[src/rtl/fifo_write_arbiter.sv]
// fifo_write_arbiter
//   Round-robin arbiter sharing one FIFO write port among NREQ requesters.
//   Each grant is a burst of up to MAX_BURST words. FIFO back-pressure
//   (fifo_afull) stalls the burst without ending it. The write enable and
//   write data are registered, so a word lands in the FIFO one edge after
//   its acknowledge.
//
// Ports
//   clk        system clock, rising edge
//   rst        asynchronous reset, active low
//   req        per-requester write request, held while it has data
//   din        packed requester data, requester i on [i*DW +: DW]
//   ack        one-hot, combinational: din slice consumed at this edge
//   gnt        one-hot registered owner, 0 when idle
//   fifo_afull FIFO has at most one free slot
//   fifo_we    registered FIFO write enable
//   fifo_din   registered FIFO write data
//   busy       registered, high while a burst is granted
module fifo_write_arbiter #(
   parameter int unsigned NREQ      = 4,
   parameter int unsigned DW        = 16,
   parameter int unsigned MAX_BURST = 4
) (
   input  logic                 clk,
   input  logic                 rst,
   input  logic [NREQ-1:0]      req,
   input  logic [NREQ*DW-1:0]   din,
   output logic [NREQ-1:0]      ack,
   output logic [NREQ-1:0]      gnt,
   input  logic                 fifo_afull,
   output logic                 fifo_we,
   output logic [DW-1:0]        fifo_din,
   output logic                 busy
);

   localparam int unsigned OW = $clog2(NREQ);
   localparam int unsigned CW = $clog2(MAX_BURST) + 1;

   typedef enum logic [0:0] {StIdle, StBurst} state_e;

   state_e             state_q;
   logic [OW-1:0]      owner_q;
   logic [OW-1:0]      last_q;
   logic [CW-1:0]      cnt_q;
   logic [NREQ-1:0]    gnt_q;
   logic               we_q;
   logic [DW-1:0]      wdata_q;
   logic               busy_q;

   logic               owner_req;
   logic               owner_ack;
   logic               last_word;
   logic [DW-1:0]      owner_din;
   logic               sel_found;
   logic [OW-1:0]      sel_idx;
   logic [OW-1:0]      cand;

   // Owner-side handshake: only the current owner can ever be acknowledged.
   always_comb begin
      owner_req = req[owner_q];
      owner_ack = (state_q == StBurst) && owner_req && !fifo_afull;
      owner_din = din[DW*32'(owner_q) +: DW];
      last_word = (cnt_q == CW'(MAX_BURST - 1));
      ack       = '0;
      if (owner_ack) begin
         ack[owner_q] = 1'b1;
      end
   end

   // Round-robin pick: first asserted request after the previous owner, wrapping.
   always_comb begin
      sel_found = 1'b0;
      sel_idx   = '0;
      cand      = '0;
      for (int unsigned k = 1; k <= NREQ; k++) begin
         cand = OW'((32'(last_q) + k) % NREQ);
         if (!sel_found && req[cand]) begin
            sel_found = 1'b1;
            sel_idx   = cand;
         end
      end
   end

   always_ff @(posedge clk or negedge rst) begin
      if (!rst) begin
         state_q <= StIdle;
         owner_q <= '0;
         last_q  <= OW'(NREQ - 1);
         cnt_q   <= '0;
         gnt_q   <= '0;
         we_q    <= 1'b0;
         wdata_q <= '0;
         busy_q  <= 1'b0;
      end else begin
         unique case (state_q)
            StIdle: begin
               // Arbitration cycle never writes a word.
               we_q <= 1'b0;
               if (sel_found && !fifo_afull) begin
                  owner_q <= sel_idx;
                  gnt_q   <= {{(NREQ-1){1'b0}}, 1'b1} << sel_idx;
                  cnt_q   <= '0;
                  busy_q  <= 1'b1;
                  state_q <= StBurst;
               end
            end
            StBurst: begin
               if (owner_ack) begin
                  we_q    <= 1'b1;
                  wdata_q <= owner_din;
                  cnt_q   <= cnt_q + CW'(1);
               end else begin
                  we_q    <= 1'b0;
               end
               // A stall (afull with req held) is not an exit; only the burst
               // limit or the owner dropping its request ends the grant.
               if ((owner_ack && last_word) || !owner_req) begin
                  state_q <= StIdle;
                  gnt_q   <= '0;
                  busy_q  <= 1'b0;
                  last_q  <= owner_q;
               end
            end
            default: begin
               state_q <= StIdle;
            end
         endcase
      end
   end

   assign gnt      = gnt_q;
   assign fifo_we  = we_q;
   assign fifo_din = wdata_q;
   assign busy     = busy_q;

endmodule

[config.mk]
export PLATFORM = ihp-sg13g2
export DESIGN_NAME = fifo_write_arbiter
export DESIGN_NICKNAME = d
export VERILOG_FILES = /design/src/rtl/fifo_write_arbiter.sv
export SDC_FILE = /design/constraint.sdc
export NUM_CORES = 1
export LEC_CHECK = 0
export BUFFER_PORTS_ARGS = -buffer_cell sg13g2_buf_2
export CORE_MARGIN = 20
export CORE_UTILIZATION = 29
export DETAILED_ROUTE_END_ITERATION = 16
export GPL_ROUTABILITY_DRIVEN = 0
export PLACE_DENSITY = 0.52
export REMOVE_ABC_BUFFERS = 1
export SLEW_MARGIN = 20
export SYNTH_ARGS = -nofsm -noshare
export SYNTH_HDL_FRONTEND = slang
export SYNTH_SLANG_ARGS = --single-unit
[constraint.sdc]
create_clock -name clk -period 1 [get_ports clk]
set_clock_uncertainty 0.1 [all_clocks]
set_input_delay 0.2 -clock clk [delete_from_list [all_inputs] [get_ports clk]]
set_output_delay 0.2 -clock clk [all_outputs]
set_load 0.01 [all_outputs]
# After elaboration in Yosys (flattened, before gate mapping)
# Cells that the tools add are included.
# totals
mem_bits_ro	0
latch_bits	0
mem_count	0
elab_cells	80
input_bits	71
mem_bits_rw	0
register_bits	30
output_inout_bits	26
# op_classes
eq_ne	4
n_addsub	5
reduce_logical	19
magnitude_cmp	6
n_mul	0
n_mux	35
bitwise	1
n_div	0
n_shift	2
# op_table
op	count
indexed part select 64 x 7 -> 16 bit	1
< comparator 2 x 3 -> 1 bit (second input constant)	5
2-to-1 mux 1 bit	15
2-to-1 mux 4 bit	3
binary-select mux 1 bit (select 2 bit)	5
AND reduction 2 bit	5
logical AND 1 bit	8
2-to-1 mux 2 bit	4
one-hot mux 4 bit (2 select lines)	1
2-to-1 mux 3 bit	2
one-hot mux 1 bit (2 select lines)	3
one-hot mux 3 bit (2 select lines)	1
zero test 1 bit	5
adder 2 x 1 -> 2 bit (second input constant)	2
adder 2 bit (second input constant)	2
!= test 2 x 1 -> 1 bit (second input constant)	2
left shift 1 x 2 -> 4 bit (first input constant)	1
adder 3 x 1 -> 3 bit (second input constant)	1
== test 3 x 2 -> 1 bit (second input constant)	1
demux 1 bit (select 2 bit)	1
greater-or-equal comparator 2 x 1 -> 1 bit (second input constant)	1
!= test 2 bit (second input constant)	1
logical OR 1 bit	1
inverter 1 bit	1

# Logic depth before layout (Yosys ltp)
# Gate-level depths: netlist of run 1.
# logic_depth
word_depth	16
ltp_mapped	7

# Worst setup path before layout of run 1
# Ideal clock, no wire load.
# synth_timing
path_type	register to register
startpoint	reg state_q
endpoint	reg gnt_q[2] (netlist: gnt[2])
path_buffers	3
period_less_slack_ns	1.062
t_required_ns	0.783
path_slack_ns	-0.062
path_stages_with_launch	8
setup_ns	0.117
arrival_ns	0.846
cell_sequence	dfrbpq_1 -> buf_8 -> or2_1 -> buf_4 -> or2_1 -> buf_4 -> nor3_2 -> a21o_1
# synth_between
elab_chain_len	6
elab_cells_between_ends	9
classes_between	eq/ne: 2; mux: 1; bitwise: 1; reduce/logical: 5
# synth_lines
element	line_no	rtl
from (decl)	41	state_e state_q;
from (signal assigned)	86	state_q <= StIdle;
from (signal assigned)	104	state_q <= StBurst;
from (signal assigned)	118	state_q <= StIdle;
logical AND 1 bit (2 in a row)	61	owner_ack = (state_q == StBurst) && owner_req && !fifo_afull;
logical AND 1 bit	117	if ((owner_ack && last_word) || !owner_req) begin
logical OR 1 bit	117	
!= test 2 x 1 -> 1 bit (no line)	--	
AND reduction 2 bit (no line)	--	
to (signal assigned)	101	gnt_q <= {{(NREQ-1){1'b0}}, 1'b1} << sel_idx;
to (decl)	45	logic [NREQ-1:0] gnt_q;
# Parallel ways exist; a longest one is shown, timed or not.
# A chain may end at the register's enable or synchronous reset.

# Worst setup path in the final report of run 1
# layout_timing
startpoint	reg owner_q[0]
endpoint	reg wdata_q[3] (netlist: fifo_din[3])
# layout_between
elab_chain_len	5
elab_cells_between_ends	6
classes_between	shift: 1; mux: 2; reduce/logical: 3
# layout_lines
element	line_no	rtl
from (decl)	42	logic [OW-1:0] owner_q;
from (signal assigned)	100	owner_q <= sel_idx;
branches (longest 5 deep; another with indexed part select 64 x 7 -> 16 bit)	--	
to (signal assigned)	110	wdata_q <= owner_din;
to (decl)	47	logic [DW-1:0] wdata_q;
# Parallel ways; which one is timed is not known. The select of a mux whose other input is x is not followed.

==> flow_summary_export.csv, run 1 <==
group,metric,value,unit
global_route,track_usage,5.46,%
global_route,globalRouteOverflowTotal,0,
global_route,grt_pass1_vias,1766,
floorplanning,start_util,30.0,%
worst_setup_path,r2r-start,"owner_q[0]",
worst_setup_path,path_class,"flip-flop to flip-flop",
routing,drcViolationCount,0,
timing,grt_setup_unrepaired,"true",
worst_setup_path,worstPathCellList,"buf_8, mux4_1, buf_1, nand2_2, inv_4, buf_8, mux2_1",
outcome,status,"finished with violations",
timing,setup_slack,-0.157,ns
floorplanning,die_x,145,um
yosys,synth_warnings,1,
clock_tree,cts_tree,"built",
power_and_ir_drop,total_power,6.06,mW
global_route,antenna_found_initial,0,
power_and_ir_drop,irDropWorstVdd,14300,uV
worst_setup_path,arrival,1.16,ns
yosys,syn_inst,136,
worst_setup_path,crit_slowest_cell,"dfrbpq_2",
floorplanning,tap_cells,0,
routing,drtAntennaViolNets,0,
worst_hold_path,min_path_type,"primary input to async pin",
worst_setup_path,ff2ff_path_depth,7,
worst_setup_path,path_max_fanout,8,
routing,vias,1547,
yosys,ys_seq_area_share,46.2,%
yosys,synth_flop_cell,"dfrbpq_1",
worst_setup_path,cp-end-kind,"flip-flop",
final_layout,nets,349,
worst_setup_path,critPathCapture,"fifo_din[3]",
yosys,ys_types,27,
clock_tree,postCtsHoldBufs,0,
routing,wl_per_cell,30.2,um
final_layout,num-fill-cells,659,
worst_setup_path,max_stage_delay,0.20,ns
yosys,synth_comb_area_leader,"multiplexers",
timing,min_period,1.16,ns
routing,detail_route.vias_per_cell,5.56,
yosys,yosys.area_share.simple,10.5,%
yosys,synth_compound_area_share,7.86,%
clock_tree,path_clk_slew,0.04,ns
worst_setup_path,required,1.00,ns
yosys,synthMuxAreaShare,30.6,%
placed_design,dpl.hpwl,6.94,mm
worst_setup_path,critical_path.most_common_cell,"buf_8",
timing,max_freq,0.865,GHz
floorplanning,core,10600,um2
worst_setup_path,r2r_setup_slack,-0.16,ns
floorplanning,rows,27,
floorplanning,die-area,21000,um2
timing,slew_violations,0,
final_layout,drive_gt1_share,49.6,%
global_route,grt_max_degree,9,
final_layout,diodes,0,
clock_tree,cts_buffers,9,
timing,finalHoldViolCount,0,
yosys,synth_area_per_cell,23.4,um2
timing,worstMarginPinSlew,0.186,ns
clock_tree,clk_latency,0.22,ns
power_and_ir_drop,p_per_area,1300,nW/um2
clock_tree,max-clock-path-buffers,2,
floorplanning,fp.dieH,145,um
global_route,grt_pass1_wl,12.4,mm
worst_setup_path,startpoint,"owner_q[0]",
final_layout,fin_util,43.7,%
floorplanning,io_pins,97,
clock_tree,clock-root-buffer,"buf_4",
worst_setup_path,r2r_end,"fifo_din[3]",
yosys,synthXorXnorAreaFrac,0,%
timing,slew_headroom,92.6,%
timing,setup_viol,31,
routing,drt_wl_total,8.39,mm
timing,drv_fanout,0,
clock_tree,cts_sinks,30,
clock_tree,htree_num_levels,3,
yosys,synth-seq-cells,30,
final_layout,area_growth,46.0,%
yosys,mappedNetlistArea,3180,um2
timing,fin_crit_sh,116,%
outcome,violations,"negative setup slack",
flow_run,maxCapViolCount,0,
power_and_ir_drop,leakage,405,nW
worst_setup_path,cp-start-kind,"flip-flop",
placed_design,portBuffers,96,
routing,first_pass_iters,4,
routing,drt_iter0_markers,53,
-- cell usage after synthesis, types with 3 or more instances --
| cell type | number | area, um2 |
|---|---|---|
| dfrbpq_1 | 30 | 1470 |
| o21ai_1 | 16 | 145 |
| mux4_1 | 17 | 648 |
| inv_1 | 5 | 27.2 |
| or2_1 | 3 | 27.2 |
| nor2_1 | 3 | 21.8 |
| nand3_1 | 5 | 45.4 |
| nand3b_1 | 3 | 38.1 |
| and4_1 | 4 | 58.1 |
| mux2_1 | 18 | 327 |
| buf_1 | 3 | 21.8 |
| a21o_1 | 6 | 76.2 |
-- metrics by stage --
| step | cell area, um2 | instances | TNS [ns] | hold slack, ns | worst slack, ns |
|---|---|---|---|---|---|
| 2_1_floorplan | 3070 | 127 | -13.22 | 0.174 | -0.479 |
| 3_3_place_gp | 4330 | 261 | -4.25 | 0.201 | -0.183 |
| 5_1_grt | 4650 | 278 | -5.48 | 0.153 | -0.215 |
| 3_5_place_dp | 4330 | 261 | -4.21 | 0.204 | -0.180 |
| 6_report | 4650 | 278 | -3.64 | 0.159 | -0.157 |
| 4_1_cts | 4600 | 277 | -3.80 | 0.160 | -0.153 |
-- cell usage in the layout, fill, tap and decap left out, drive strengths merged --
cell	count
a21o	6
a21oi	2
and2	2
nand2	4
nor2b	3
nor3	2
buf	149
nand3b	3
nor2	3
or2	3
and3	1
nand3	5
mux4	17
and4	4
inv	8
nor4	1
mux2	18
o21ai	16
a22oi	1
dfrbpq	30
-- final cells by class --
class	count	area [um2]	share of cell area [%]
Timing Repair Buffer	140	1410	30.2
Inverter	6	52.6	1.13
Sequential cell	30	1480	31.7
Clock inverter	2	10.9	0.234
Multi-Input combinational cell	91	1570	33.8
Clock buffer	9	131	2.81
-- state kept, by name, indices dropped and copies added, names as in the netlist --
register,flops
cnt_q,3
state_q,1
fifo_din,16
last_q,2
busy,1
owner_q,2
gnt,4
fifo_we,1
-- per-layer routing --
layer	wire (um)	vias up	track usage, %
Metal5	0	-	0
Metal3	4310	6	10.2
Metal1	-	847	-
Metal4	33	0	0
Metal2	4050	694	11.8
-- critical path: cells and delay by family (launching register included) --
| kind | cells | cell delay, ns |
|---|---|---|
| multiplexers | 2 | 0.36 |
| buffers and inverters | 4 | 0.31 |
| flip-flops | 1 | 0.20 |
| AND/OR/NAND/NOR | 1 | 0.07 |
-- what timing repair did --
item                       in CTS  in global routing
gates cloned                    0                  0
hold endpoints to repair        0                  0
pin swaps                       2                  6
setup buffers                   6                  1
setup endpoints to repair      30                 33
gates resized for setup        18                  4
-- power by group --
| group | total [mW] | switching, mW | internal (mW) |
|---|---|---|---|
| registers | 2.60 | 0.193 | 2.41 |
| logic | 2.83 | 1.09 | 1.74 |
| clock network | 0.626 | 0.292 | 0.334 |
-- worst min-delay path by stage --
stage / from / endpoint / slack, ns
3_3_place_gp: busy / busy / 0.20
4_1_cts: rst / busy / 0.16
6_report: rst / last_q[0] / 0.16
2_1_floorplan: cnt_q[2] / cnt_q[2] / 0.17
5_1_grt: rst / last_q[0] / 0.15
3_5_place_dp: busy / busy / 0.20
-- cells by family after synthesis --
| logic type | after synthesis |
|---|---|
| multiplexers | 35 |
| AND/OR/NAND/NOR | 31 |
| flip-flops | 30 |
| AO/OA/AOI/OAI | 25 |
| buffers and inverters | 15 |
Power figures use the tool's default switching activity.
==> inputs of run 2 (changes only) <==
Settings changed: ABC_AREA set to 1, HOLD_SLACK_MARGIN set to 0.05, PLACE_DENSITY 0.52 to 0.51.
==> flow_summary_export.csv, run 2 <==
group,metric,value,unit
routing,wl_metal4,99,um
yosys,synth_warnings,1,
worst_setup_path,arrival,1.09,ns
clock_tree,cts_sinks,30,
timing,setup_viol,33,
worst_setup_path,cp-start-kind,"flip-flop",
final_layout,seq_area,1470,um2
clock_tree,path_clk_slew,0.04,ns
final_layout,drive_gt1_share,42.4,%
power_and_ir_drop,combPwrFrac,49.6,%
yosys,mappedNetlistArea,3220,um2
yosys,synth_flop_cell,"dfrbpq_1",
yosys,syn_inst,224,
clock_tree,cts_buffers,9,
worst_setup_path,cp-end-kind,"output pin",
yosys,synth-seq-cells,30,
yosys,synth_area_per_cell,14.4,um2
global_route,globalRouteOverflowTotal,0,
yosys,synthTopCellsByArea,"dfrbpq_1 (46%), a22oi_1 (11%), nand2_1 (10%), a21o_1 (7.1%), nor2_1 (6.3%)",
routing,drcViolationCount,0,
clock_tree,htree_num_levels,3,
timing,max_freq,0.722,GHz
yosys,synth_most_common_cell,"nand2_1",
power_and_ir_drop,leakage,385,nW
yosys,post-synth-top-area-cell,"dfrbpq_1",
final_layout,nets,474,
power_and_ir_drop,power.clock.fraction,10.0,%
routing,vias,2149,
final_layout,final_common_cell,"buf_2",
timing,finalHoldViolCount,0,
global_route,antenna_found_initial,0,
worst_setup_path,path_max_fanout,5,
final_layout,layout_common_cells,"buf_2 (104), buf_1 (61), nand2_1 (34)",
floorplanning,die_x,145,um
final_layout,multi_input_area,1690,um2
routing,drtAntennaViolNets,0,
timing,worstMarginPinSlew,0.216,ns
power_and_ir_drop,swShare,33.6,%
floorplanning,tap_cells,0,
yosys,synth_commonest_cells,"nand2_1 (45), a22oi_1 (32), dfrbpq_1 (30)",
timing,min_period,1.39,ns
timing,slew_headroom,91.4,%
routing,detail_route.vias_per_cell,5.33,
final_layout,num-fill-cells,677,
worst_setup_path,path_class,"flip-flop to output pin",
routing,drt_wl_total,9.29,mm
floorplanning,fp.dieH,145,um
global_route,grt_pass1_vias,2291,
yosys,ys_seq_area_share,45.7,%
placed_design,dpl.hpwl,7.59,mm
power_and_ir_drop,pwr-share-seq,40.4,%
final_layout,area_growth,56.4,%
routing,drt_iter0_markers,63,
outcome,violations,"negative setup slack",
timing,slew_violations,0,
power_and_ir_drop,p_per_area,1240,nW/um2
worst_hold_path,min_path_type,"primary input to async pin",
global_route,grt_pass1_wl,14.1,mm
clock_tree,clock-root-buffer,"buf_4",
worst_setup_path,required,0.70,ns
clock_tree,cts_tree,"built",
timing,grt_setup_unrepaired,"true",
clock_tree,clk_latency,0.22,ns
routing,first_pass_iters,4,
clock_tree,max-clock-path-buffers,2,
outcome,status,"finished with violations",
floorplanning,die-area,21100,um2
clock_tree,postCtsHoldBufs,0,
timing,final.setup.tns,-7.40,ns
power_and_ir_drop,p_int,4.13,mW
power_and_ir_drop,total_power,6.22,mW
final_layout,diodes,0,
power_and_ir_drop,irDropWorstVdd,9890,uV
timing,setup_slack,-0.385,ns
routing,wl_metal2,4.44,mm
worst_setup_path,ff2ff_path_depth,12,
floorplanning,start_util,30.0,%
global_route,track_usage,5.92,%
yosys,ys_types,21,
global_route,grt_max_degree,9,
placed_design,portBuffers,96,
yosys,netlist.area_leader.share,45.7,%
floorplanning,core,10700,um2
floorplanning,rows,27,
power_and_ir_drop,p_switching,2.09,mW
flow_run,maxCapViolCount,0,
timing,drv_fanout,0,
routing,wl_per_cell,23.1,um
final_layout,largest_register_ff_count,16,
worst_setup_path,r2r_setup_slack,-0.30,ns
routing,dr_wl_metal3,4.75,mm
final_layout,fin_util,46.9,%
placed_design,dp_slack,-0.272,ns
timing,fin_crit_sh,139,%
floorplanning,io_pins,97,
[run 2: cell types whose count changed after synthesis, sizes merged, moves of 10 or more]
cell and change:
a21o +12, o21ai -10, nor2 +29, nand2 +41, a21oi +20, mux2 -18
inv +12, a22oi +31, mux4 -17
[run 2: cells by family after synthesis]
family	after synthesis	synth area share [%]
AOI/OAI and AO/OA	78	26.1
DFF	30	45.7
xor gates and xnor gates	2	0.902
buffers and inverters	26	6.09
and+or+nand+nor	88	21.2
[run 2: critical path, stage by stage, from the launching register on]
cell and delay, ns:
dfrbpq_2 0.21, inv_4 0.04, nand2_2 0.05, o21ai_1 0.11
nor2_2 0.06, nor3_2 0.12, inv_4 0.07, buf_8 0.08
nor2b_2 0.05, buf_2 0.09
[run 2: what timing repair did]
item | 4_1_cts | 5_1_grt
setup buffers | 11 | 4
gates resized for setup | 27 | 25
endpoints found under the setup margin | 34 | 34
pin swaps | 8 | 7
gates cloned | 0 | 0
[run 2: worst paths after layout]
kind                                     end  startpoint
worst max-delay path                  ack[2]  owner_q[1]
worst min-delay path             fifo_din[6]         rst
worst max register to register  fifo_din[15]  owner_q[1]
worst min register to register        gnt[0]      gnt[0]
max in group asynchronous       fifo_din[13]         rst
min in group clk                 fifo_din[0]     din[16]
[run 2: through the flow]
stage / hold WS, ns / std cells / instance area (um2)
after global placement: 0.184 / 384 / 4600
final: 0.120 / 403 / 5030
after CTS: 0.129 / 403 / 4940
after global routing: 0.117 / 403 / 5030
after detailed placement: 0.183 / 384 / 4600
after floorplan: 0.177 / 216 / 3130
[run 2: area by class of cell]
cell class / count / share of cell area [%]
multi-input combinational: 168 / 33.5
timing repair buffer: 176 / 32.2
clock inverter: 2 / 0.216
clock buffer: 9 / 2.60
sequential: 30 / 29.3
inverter: 18 / 2.27
[run 2: power by group through the flow]
stage / Clock [mW] / Sequential (mW) / Combinational, mW
finish: 0.624 / 2.51 / 3.08
global route: 0.688 / 2.56 / 3.42
CTS: 0.641 / 2.52 / 2.92
detailed placement: 0 / 2.52 / 2.67
global placement: 0 / 2.51 / 2.68
floorplan: 0 / 2.59 / 1.29
[run 2: layer usage]
metal	global-route usage [%]	part of all wire, %	vias up
Metal1	-	-	1159
Metal2	12.8	48	972
Metal3	11.0	51	18
Metal4	0	1.1	0
Metal5	0	0	-
==> inputs of run 3 (changes only) <==
Settings changed: MAX_ROUTING_LAYER set to Metal4, PLACE_DENSITY 0.51 to 0.49.
Clock period 1 ns to 1.75 ns, I/O delays scaled along.
==> flow_summary_export.csv, run 3 (synthesis results as in run 2) <==
group,metric,value,unit
clock_tree,path_clk_slew,0.04,ns
timing,finalHoldViolCount,0,
outcome,status,"complete, no violations",
timing,drv_fanout,0,
floorplanning,tap_cells,0,
final_layout,nets,414,
routing,drtAntennaViolNets,0,
timing,max_freq,0.623,GHz
power_and_ir_drop,p_per_area,714,nW/um2
worst_setup_path,arrival,1.15,ns
worst_setup_path,path_max_fanout,7,
global_route,grt_pass1_vias,1980,
worst_setup_path,path_class,"flip-flop to output pin",
timing,min_period,1.60,ns
worst_setup_path,r2r_end,"fifo_din[1]",
global_route,globalRouteOverflowTotal,0,
routing,wl_per_cell,25.4,um
worst_setup_path,r2r-start,"owner_q[1]",
clock_tree,postCtsHoldBufs,0,
final_layout,layout_common_cells,"buf_2 (96), nand2_1 (44), a22oi_1 (32)",
timing,final.setup.tns,0,ns
final_layout,diodes,0,
worst_setup_path,startpoint,"owner_q[1]",
routing,first_pass_iters,4,
timing,grt_setup_unrepaired,"false",
timing,slew_violations,0,
timing,slew_headroom,90.6,%
power_and_ir_drop,leakage,424,nW
clock_tree,cts_buffers,9,
placed_design,portBuffers,96,
power_and_ir_drop,total_power,3.07,mW
routing,drcViolationCount,0,
floorplanning,die-area,21100,um2
floorplanning,die_x,145,um
placed_design,dpl.hpwl,7.32,mm
timing,setup_viol,0,
final_layout,largest_register_ff_count,16,
clock_tree,cts_tree,"built",
global_route,grt_pass1_wl,13.1,mm
timing,worstMarginPinSlew,0.237,ns
floorplanning,start_util,30.0,%
clock_tree,htree_num_levels,3,
worst_setup_path,r2r_setup_slack,0.31,ns
clock_tree,clock-root-buffer,"buf_4",
clock_tree,clk_latency,0.22,ns
global_route,track_usage,7.73,%
global_route,grt_max_degree,9,
floorplanning,core,10700,um2
clock_tree,max-clock-path-buffers,2,
final_layout,final_common_cell,"buf_2",
worst_setup_path,ff2ff_path_depth,10,
worst_setup_path,critPathCapture,"ack[2]",
routing,drt_wl_total,8.70,mm
floorplanning,io_pins,97,
routing,vias,1908,
global_route,antenna_found_initial,0,
floorplanning,fp.dieH,145,um
power_and_ir_drop,irDropWorstVdd,8700,uV
worst_hold_path,min_path_type,"primary input to flip-flop",
flow_run,maxCapViolCount,0,
worst_setup_path,cp-end-kind,"output pin",
worst_setup_path,required,1.30,ns
final_layout,area_growth,33.6,%
final_layout,drive_gt1_share,35.0,%
worst_setup_path,cp-start-kind,"flip-flop",
floorplanning,rows,27,
routing,detail_route.vias_per_cell,5.56,
timing,fin_crit_sh,91.7,%
routing,drt_iter0_markers,49,
clock_tree,cts_sinks,30,
## run 3: changes by cell type in the layout (fill, tap and decap cells not counted), sizes merged
| cell | change |
|---|---|
| buf | -60 |
## run 3: report_power, final
| group | switching (mW) | internal (mW) |
|---|---|---|
| Sequential | 0.120 | 1.33 |
| Combinational | 0.741 | 0.517 |
| Clock | 0.169 | 0.191 |
## run 3: cell type report
type                            instances  area [um2]
Fill cell                             689        6430
Multi-Input combinational cell        168        1560
Sequential cell                        30        1470
Timing Repair Buffer                  116        1020
Clock buffer                            9         131
Inverter                               18         109
Clock inverter                          2        10.9
## run 3: metal layers
metal / vias to the layer above / routed length [um] / GRT usage [%]
Metal1: 1042 / - / -
Metal2: 858 / 4160 / 12.3
Metal3: 8 / 4510 / 10.1
Metal4: 0 / 31 / 0
Metal5: - / 0 / -
## run 3: what timing repair did
action,in CTS,in global routing
setup endpoints to repair,1,4
setup buffers,0,2
endpoints found under the hold margin,0,0
resized for setup,1,3
pin swaps,0,3
## run 3: how the worst min path moves through the flow
stage | start | end | slack (ns) | cells past startpoint
floorplan | cnt_q[2] | cnt_q[2] | 0.18 | 2
global placement | gnt[0] | gnt[0] | 0.19 | 2
detailed placement | gnt[3] | gnt[3] | 0.19 | 2
CTS | fifo_afull | fifo_we | 0.19 | 2
global route | fifo_afull | fifo_we | 0.17 | 2
finish | fifo_afull | fifo_we | 0.19 | 2
## run 3: worst max-delay path, stage by stage (launching register included)
cell,delay [ns]
dfrbpq_2,0.21
inv_2,0.05
nand2_1,0.10
o21ai_1,0.11
nor2_1,0.08
nor3_2,0.15
inv_4,0.07
nor2b_1,0.06
buf_2,0.11
## run 3: stage by stage
step / instances / worst slack, ns / cell area, um2 / hold WS [ns] / utilization (%)
2_1_floorplan: 216 / 0.291 / 3130 / 0.179 / -
3_3_place_gp: 330 / 0.229 / 4130 / 0.189 / 38.5
3_5_place_dp: 330 / 0.216 / 4130 / 0.186 / 38.5
4_1_cts: 341 / 0.00299 / 4280 / 0.190 / 39.9
5_1_grt: 343 / 0.0304 / 4300 / 0.174 / 40.1
6_report: 343 / 0.146 / 4300 / 0.192 / 40.1
